$ cat config.mk
export PLATFORM = ihp-sg13g2
export DESIGN_NAME = ps2_led_sequencer
export DESIGN_NICKNAME = d
export VERILOG_FILES = /design/src/rtl/ps2_led_sequencer_pkg.sv /design/src/rtl/ps2_ack_timer.sv /design/src/rtl/ps2_led_sequencer.sv
export SDC_FILE = /design/constraint.sdc
export NUM_CORES = 1
export LEC_CHECK = 0
export ABC_CLOCK_PERIOD_IN_PS = 1990
export BUFFER_PORTS_ARGS = -buffer_cell sg13g2_buf_4
export CAP_MARGIN = 20
export CORE_ASPECT_RATIO = 1.1
export CORE_MARGIN = 25
export CORE_UTILIZATION = 45
export CTS_BUF_LIST = sg13g2_buf_4
export DETAILED_ROUTE_END_ITERATION = 6
export PLACE_DENSITY = 0.69
export SYNTH_ARGS = -nofsm -noshare
export SYNTH_HDL_FRONTEND = slang
export SYNTH_SLANG_ARGS = --single-unit
$ cat constraint.sdc
create_clock -name clk -period 1.99 [get_ports clk]
set_clock_uncertainty 0.15 [all_clocks]
set_input_delay 0.199 -clock clk [delete_from_list [all_inputs] [get_ports clk]]
set_output_delay 0.199 -clock clk [all_outputs]
set_load 0.02 [all_outputs]
$ cat src/rtl/ps2_led_sequencer_pkg.sv
// Shared PS/2 command bytes and sequencer state encoding.
package ps2_led_sequencer_pkg;

  localparam logic [7:0] PS2_CMD_SET_LED = 8'hED;
  localparam logic [7:0] PS2_ACK         = 8'hFA;
  localparam logic [7:0] PS2_RESEND      = 8'hFE;

  typedef enum logic [2:0] {
    IDLE,
    TX_CMD,
    WAIT_CMD_SENT,
    WAIT_CMD_ACK,
    TX_ARG,
    WAIT_ARG_SENT,
    WAIT_ARG_ACK,
    FINISH
  } seq_state_t;

  function automatic logic [7:0] led_byte(input logic [2:0] l);
    return {5'b0, l};
  endfunction

endpackage

$ cat src/rtl/ps2_ack_timer.sv
// Clearable ACK wait counter; expired holds once the limit is hit.
module ps2_ack_timer #(
  parameter int unsigned ACK_TIMEOUT = 1_000_000
) (
  input  logic clk,
  input  logic rst_n,
  input  logic clr,
  input  logic en,
  output logic expired
);

  localparam logic [19:0] LIMIT = 20'(ACK_TIMEOUT);

  logic [19:0] cnt;

  assign expired = (cnt == LIMIT);

  always_ff @(posedge clk or negedge rst_n) begin
    if (!rst_n) begin
      cnt <= '0;
    end else if (clr) begin
      cnt <= '0;
    end else if (en && !expired) begin
      cnt <= cnt + 20'd1;
    end
  end

endmodule

$ cat src/rtl/ps2_led_sequencer.sv
// Set-LEDs command sequencer with ACK/RESEND handling and rx filter.
import ps2_led_sequencer_pkg::*;

module ps2_led_sequencer #(
  parameter int unsigned ACK_TIMEOUT = 1_000_000,
  parameter int unsigned MAX_RETRY   = 3
) (
  input  logic       clk,
  input  logic       reset,
  input  logic       req,
  input  logic [2:0] led_state,
  output logic       busy,
  output logic       done,
  output logic       err,
  output logic [7:0] the_command,
  output logic       send_command,
  input  logic       command_was_sent,
  input  logic       error_communication_timed_out,
  input  logic [7:0] received_data,
  input  logic       received_data_en,
  output logic [7:0] rx_pass_data,
  output logic       rx_pass_en
);

  localparam int RW = (MAX_RETRY < 1) ? 1 : $clog2(MAX_RETRY + 1);
  localparam logic [RW-1:0] RMAX = RW'(MAX_RETRY);

  seq_state_t state, state_n;
  logic [RW-1:0] retry_q;
  logic [7:0] cur_led, next_led;
  logic pending;
  logic in_ack, expired, is_ack, is_resend;
  logic retry_fire, give_up, fwd;

  assign in_ack = (state == WAIT_CMD_ACK) || (state == WAIT_ARG_ACK);
  assign is_ack = received_data_en && (received_data == PS2_ACK);
  assign is_resend = received_data_en && (received_data == PS2_RESEND);
  assign fwd = received_data_en && !(in_ack && (received_data == PS2_ACK ||
                                                received_data == PS2_RESEND));

  assign busy = (state != IDLE) && (state != FINISH);
  assign done = (state == FINISH);
  assign send_command = (state == TX_CMD) || (state == TX_ARG);

  ps2_ack_timer #(
    .ACK_TIMEOUT(ACK_TIMEOUT)
  ) u_timer (
    .clk(clk),
    .rst_n(reset),
    .clr(!in_ack),
    .en(in_ack),
    .expired(expired)
  );

  always_ff @(posedge clk or negedge reset) begin
    if (!reset) state <= IDLE;
    else        state <= state_n;
  end

  always_comb begin
    state_n    = state;
    retry_fire = 1'b0;
    give_up    = 1'b0;
    unique case (state)
      IDLE:          if (req) state_n = TX_CMD;
      TX_CMD:        state_n = WAIT_CMD_SENT;
      TX_ARG:        state_n = WAIT_ARG_SENT;
      WAIT_CMD_SENT: begin
        if (error_communication_timed_out) retry_fire = 1'b1;
        else if (command_was_sent) state_n = WAIT_CMD_ACK;
      end
      WAIT_ARG_SENT: begin
        if (error_communication_timed_out) retry_fire = 1'b1;
        else if (command_was_sent) state_n = WAIT_ARG_ACK;
      end
      WAIT_CMD_ACK: begin
        if (is_ack) state_n = TX_ARG;
        else if (is_resend || expired) retry_fire = 1'b1;
      end
      WAIT_ARG_ACK: begin
        if (is_ack) state_n = FINISH;
        else if (is_resend || expired) retry_fire = 1'b1;
      end
      FINISH:        state_n = (pending || req) ? TX_CMD : IDLE;
      default:       state_n = IDLE;
    endcase
    // Every retry restarts the whole exchange from the command byte
    if (retry_fire) begin
      if (retry_q < RMAX) begin
        state_n = TX_CMD;
      end else begin
        state_n = IDLE;
        give_up = 1'b1;
      end
    end
  end

  always_ff @(posedge clk or negedge reset) begin
    if (!reset) begin
      retry_q      <= '0;
      err          <= 1'b0;
      the_command  <= '0;
      cur_led      <= '0;
      next_led     <= '0;
      pending      <= 1'b0;
      rx_pass_en   <= 1'b0;
      rx_pass_data <= '0;
    end else begin
      err        <= give_up;
      rx_pass_en <= fwd;
      if (fwd) rx_pass_data <= received_data;

      if (state == IDLE || state == FINISH) retry_q <= '0;
      else if (retry_fire && !give_up) retry_q <= retry_q + RW'(1);

      if (state_n == TX_CMD) the_command <= PS2_CMD_SET_LED;
      else if (state_n == TX_ARG) the_command <= cur_led;

      if (state == IDLE) begin
        if (req) cur_led <= led_byte(led_state);
        pending <= 1'b0;
      end else if (state == FINISH) begin
        if (req) cur_led <= led_byte(led_state);
        else if (pending) cur_led <= next_led;
        pending <= 1'b0;
      end else if (give_up) begin
        pending <= 1'b0;
      end else if (req) begin
        next_led <= led_byte(led_state);
        pending  <= 1'b1;
      end
    end
  end

endmodule

==> metrics.txt, run 1 <==
run status=completed; CP Capture Type=flip-flop; series of cell instances along the critical path=dlygate4sd3_1, buf_4, nor2b_1, and4_1, a22oi_1, a22oi_1, mux2_1, or2_1; later-pin clock latency in the skew report=0.23 ns; main flop type after synthesis=dfrbpq_1; max cap viols=0; Horiz. Die Dim=141 um; worst-case hold slack=0.0217 ns; summed negative setup slack over all endpoints=0 ns; H-tree depth=3; DR DRC count=0; highest attainable clock frequency=0.574 GHz; quantity of gates resized following cts=0; clock root cell=buf_4; total length of routed Metal4 wires=93 um; Power Dens Cells=475 nW/um^2; routed vias=1662; most common cell after layout, fill and taps aside=dfrbpq_1; sequential element share of the synthesized area=0.548; Distinct cells, synth=32; leakage power of the design=277 nW; grt ovf=0; routed wirelength normalized by instance count=25.0 um; die area=21200 sq um; global router's overall resource usage=0.0470; number of nets in the layout=292; Detailed Place HPWL=5430 um; CTS clk-pin slew, worst paths=0.05 ns; Metal3 routed WL=3230 um; via density per instance=6.04; final setup violation count=0; number of nets in the synthesized netlist=236; clock tree from TritonCTS=done; Post-Route WL=6880 um; instance area at placement=4660 sq um; maximum number of pins on one net before global-route repair=9; number of max-fanout violations in the final report=0; required time of the critical path=1.96 ns; top-level I/O count=38; number of flip-flops and latches in the synthesized netlist=46; total routed wire length on the Metal2 layer=3560 um; launch point of the critical path=received_data[3]; count of routing violations after the opening detailed-route iteration=105; worst-path maximum fanout=7; CORE AREA=8870 sq um; fin area=4880 sq um; cell type with the highest aggregate area in the netlist=dfrbpq_1; number of nets with antenna violations after routing=0; well tap count=0; type of element launching the critical path=primary input; Min-Delay Startpoint=received_data[4]; arrival time worst endpoint=1.71 ns; relative max-transition margin=0.867; RSZ-0062 raised after global routing=false; initial antenna violation count=0; maximum vdd ir drop=4660 uV; fin. max-slew vios=0; share of the synthesized area in the top cell type=0.548; buffer levels on the longest clock path=2; path category of the worst min-delay check=primary input to flip-flop; delay of the slowest cell on the worst path=0.35 ns; cell types with the largest area share after synthesis=dfrbpq_1 (55%), mux2_1 (9.7%), nor2_1 (4.6%); post-synthesis area per instance=18.8 sq um; worst reg2reg startpoint=u_timer.cnt[2]; number of clock buffers inserted by TritonCTS=9; number of placement rows=26; DRT Pass-1 Iters=4; library cell appearing most often on the critical path=a22oi_1; cell at the slowest stage of the critical path=dlygate4sd3_1; global placement routability congestion=0.545; Synth Cell Area=4110 sq um; antenna diode count=0; first-pass GRT wire length=11000 um; type of the worst setup path=primary input to flip-flop; TritonCTS Sinks=46; Warnings, synthesis=1; commonest non-fill, non-tap cells in the layout=dfrbpq_1 (46), buf_4 (45), nor2_1 (26); fraction of final layout cells with drive strength greater than 1=0.182; IO buf count=36; die boundary height=150 um; final cycle utilization of the critical path=0.875; starting density of the core=0.463; Worst Tran Pin Value=0.333 ns; final critical-path required period=1.74 ns; final hold vios=0; Synth Instances=219; Area growth syn-to-layout=18.7%; via count of the first global-routing pass=1772
[metrics by stage]
stage | setup slack (ns) | utilization | total power [W] | std cells
2_1_floorplan | 0.607 | - | 0.00180 | 219
3_3_place_gp | 0.372 | 0.525 | 0.00196 | 259
3_5_place_dp | 0.348 | 0.525 | 0.00197 | 259
4_1_cts | 0.340 | 0.541 | 0.00233 | 270
5_1_grt | 0.143 | 0.550 | 0.00244 | 275
6_report | 0.248 | 0.550 | 0.00232 | 275
[worst max-delay path: cells and delay by family]
kind            cells  cell delay [ns]
compound gates      2             0.34
buf+inv             2             0.44
simple gates        3             0.47
mux                 1             0.27
[routing by layer]
| layer | track usage | part of all wire | vias up |
|---|---|---|---|
| Metal5 | 0 | 0 | - |
| Metal4 | 0.000673 | 0.014 | 0 |
| Metal3 | 0.0758 | 0.47 | 16 |
| Metal2 | 0.117 | 0.52 | 753 |
| Metal1 | - | - | 893 |
[flip-flops by register name (all words and copies together) (netlist names)]
register / flops
err: 1
u_timer.cnt: 20
rx_pass_en: 1
cur_led: 3
state: 3
next_led: 3
the_command: 4
retry_q: 2
pending: 1
rx_pass_data: 8
[repair_timing]
item | 4_1_cts | 5_1_grt
hold buffers | 0 | 5
endpoints found under the hold margin | 0 | 5
setup buffers | 0 | 0
[cell usage after synthesis (6+ instances only)]
cell type / count
buf_1: 8
dfrbpq_1: 46
a21oi_1: 6
xor2_1: 12
xnor2_1: 6
nand2_1: 15
nand4_1: 7
mux2_1: 22
nor2_1: 26
nor2b_1: 8
nand3_1: 8
nand2b_1: 7
[worst paths after layout]
kind,slack [ns],to,cells after the start
worst max-delay path,0.25,the_command[0],8
worst max register to register,0.35,the_command[0],6
worst min-delay path,0.02,rx_pass_data[4],2
min in group asynchronous,0.03,next_led[0],1
max in group asynchronous,1.11,rx_pass_data[0],3
worst min register to register,0.17,retry_q[1],2
[area by class of cell]
| type | instances | area (sq um) |
|---|---|---|
| clock buffers | 9 | 131 |
| inverters | 5 | 27.2 |
| clock inverters | 2 | 10.9 |
| repair buffers | 56 | 713 |
| tie cells | 1 | 7.26 |
| multi-input cells | 156 | 1740 |
| fillers | 487 | 3990 |
| flip-flops and latches | 46 | 2250 |
[power by group]
part	total [W]	switching, W	internal (W)
clock	0.000368	0.000199	0.000169
combinational	0.000467	0.000235	0.000232
sequential	0.00148	0.0000655	0.00142
[kinds of logic (layout without fill, tap and decap cells)]
group,Yosys count,in the layout,synth area share
AO/OA/AOI/OAI,18,18,0.0450
XOR/XNOR,18,18,0.0636
buffers and inverters,16,72,0.0274
flip-flops,46,46,0.548
multiplexers,22,22,0.0971
other,1,1,0.00177
AND/OR/NAND/NOR,98,98,0.217
No activity file was read; power rests on OpenSTA's default activity.
==> run 2, diff against run 1 <==
- ABC_AREA: unset -> 1
==> metrics.txt, run 2 <==
DR DRC count=0; Final Instance Count excl. Fillers=328; fin. max-slew vios=0; global placement routability congestion=0.462; required time of the critical path=1.95 ns; final hold vios=0; total routed wire length on the Metal2 layer=4160 um; final setup violation count=0; run status=completed; first-pass GRT wire length=11600 um; compound-cell area share of the yosys netlist=0.0546; maximum vdd ir drop=6670 uV; Worst Tran Pin Value=0.259 ns; H-tree depth=3; Synth Instances=274; most common cell after layout, fill and taps aside=nand2_1; Power Dens Cells=467 nW/um^2; fraction of final layout cells with drive strength greater than 1=0.186; die area=21400 sq um; RSZ-0062 raised after global routing=false; type of element launching the critical path=primary input; quantity of gates resized following cts=0; fin area=4910 sq um; path category of the worst min-delay check=primary input to flip-flop; final worst setup slack=0.320 ns; relative max-transition margin=0.897; later-pin clock latency in the skew report=0.23 ns; final cycle utilization of the critical path=0.839; Post-Route WL=7020 um; initial antenna violation count=0; number of max-fanout violations in the final report=0; die boundary height=151 um; via density per instance=5.66; Metal3 routed WL=2710 um; main combinational cell family by area after synthesis=simple AND/OR/NAND/NOR gates; pre-CTS setup slack=0.414 ns; highest attainable clock frequency=0.599 GHz; DRT Pass-1 Iters=4; top-level I/O count=38; sequential element share of the synthesized area=0.542; arrival time worst endpoint=1.63 ns; CTS clk-pin slew, worst paths=0.04 ns; instance area at placement=4690 sq um; number of flip-flops in the largest register=20; Synth Cell Area=4150 sq um; via count of the first global-routing pass=1952; clock root cell=buf_4; routed vias=1856; setup fix buffers added after clock tree synthesis=0; IO buf count=36; type of the worst setup path=primary input to flip-flop; number of nets in the layout=345; registers with the most flip-flops=u_timer.cnt x20, rx_pass_data x8, the_command x4; Distinct cells, synth=24; Horiz. Die Dim=142 um; worst-path maximum fanout=6; routed wirelength normalized by instance count=21.4 um; Detailed Place HPWL=5650 um; starting density of the core=0.466; leading cell types by count after synthesis=nand2_1 (50), dfrbpq_1 (46), nor2_1 (40); number of nets with antenna violations after routing=0; well tap count=0; total length of routed Metal4 wires=144 um; register bank with the most flops=u_timer.cnt; most used standard cell by instance count after synthesis=nand2_1; multiplexer share of the synthesized area=0.0218; CP Capture Type=flip-flop; clock tree from TritonCTS=done; TritonCTS Sinks=46; number of clock buffers inserted by TritonCTS=9; share of the synthesized area in the top cell type=0.542; max cap viols=0; number of flip-flops and latches in the synthesized netlist=46; main flop type after synthesis=dfrbpq_1; post-synthesis area per instance=15.2 sq um; Warnings, synthesis=1; Area growth syn-to-layout=18.3%; number of placement rows=26; commonest non-fill, non-tap cells in the layout=nand2_1 (50), dfrbpq_1 (46), buf_4 (45); cell types with the largest area share after synthesis=dfrbpq_1 (54%), nand2_1 (8.7%), nor2_1 (7.0%); summed negative setup slack over all endpoints=0 ns; xor/xnor share of the synthesized area=0; basic-gate share of the synthesized area counting and, or, nand and nor cells=0.326; leakage power of the design=275 nW; CORE AREA=8920 sq um; buffer levels on the longest clock path=2; final critical-path required period=1.67 ns; instance count after placement with tap cells included=312; Core Util, Final=0.551; cell type with the highest aggregate area in the netlist=dfrbpq_1; number of nets in the synthesized netlist=291; grt ovf=0; global router's overall resource usage=0.0492; antenna diode count=0; maximum number of pins on one net before global-route repair=9; count of routing violations after the opening detailed-route iteration=122
run 2: changes by cell type after synthesis, sizes merged, moves of 6 or more:
| cell | before | now |
|---|---|---|
| nand2 | 16 | 54 |
| inv | 5 | 31 |
| nor2 | 26 | 45 |
| nor3 | 5 | 23 |
| mux2 | 22 | 5 |
| xor2 | 12 | 0 |
| o21ai | 5 | 12 |
| a21oi | 7 | 13 |
| xnor2 | 6 | 0 |
run 2: critical path, stage by stage:
cell           delay (ns)
dlygate4sd3_1        0.35
buf_4                0.09
nand2_1              0.05
nor2_1               0.06
nand3_1              0.14
nor2_1               0.13
nor2_1               0.06
nand2_1              0.06
nand2_2              0.11
nand2b_2             0.08
inv_1                0.07
nor2_2               0.08
nand2_1              0.10
nand2_1              0.05
run 2: layout make-up:
| type | instances | area, sq um |
|---|---|---|
| clock buffers | 9 | 131 |
| clock inverters | 2 | 10.9 |
| inverters | 31 | 171 |
| multi-input cells | 189 | 1670 |
| flip-flops and latches | 46 | 2250 |
| tie cells | 1 | 7.26 |
| repair buffers | 50 | 670 |
| fillers | 504 | 4000 |
run 2: per-stage QoR:
| stage | hold slack (ns) | power [W] |
|---|---|---|
| 2_1_floorplan | 0.113 | 0.00178 |
| 3_3_place_gp | 0.126 | 0.00194 |
| 3_5_place_dp | 0.135 | 0.00195 |
| 4_1_cts | 0.000748 | 0.00231 |
| 5_1_grt | 0.000219 | 0.00241 |
| 6_report | 0.0154 | 0.00229 |
run 2: layer usage:
metal,part of all wire,GRT usage
Metal4,0.021,0
Metal5,0,0
Metal2,0.59,0.137
Metal3,0.39,0.0685
run 2: worst paths after layout:
path | startpoint | endpoint | slack, ns | depth (start not counted)
worst max register to register | state[1] | rx_pass_data[3] | 0.43 | 10
min in group asynchronous | reset | rx_pass_data[6] | 0.03 | 1
worst min register to register | next_led[1] | next_led[1] | 0.14 | 2
worst min-delay path | received_data[1] | rx_pass_data[1] | 0.02 | 3
worst max-delay path | received_data[6] | the_command[6] | 0.32 | 14
max in group asynchronous | reset | u_timer.cnt[2] | 1.13 | 3
run 2: cells by family (layout without fill, tap and decap cells):
family,Yosys count,after routing
AOI/OAI and AO/OA,25,25
DFF,46,46
muxes,5,5
buffers and inverters,38,92
and+or+nand+nor,159,159
other,1,1
run 2: where the power goes:
part	switching, W	internal (W)	total, W
sequential	0.0000533	0.00142	0.00147
clock	0.000194	0.000169	0.000363
combinational	0.000272	0.000187	0.000460
total	0.000520	0.00177	0.00229
run 2: timing repair:
action	in CTS	in global routing
hold buffers	1	4
hold endpoints to repair	1	4
setup endpoints to repair	0	0
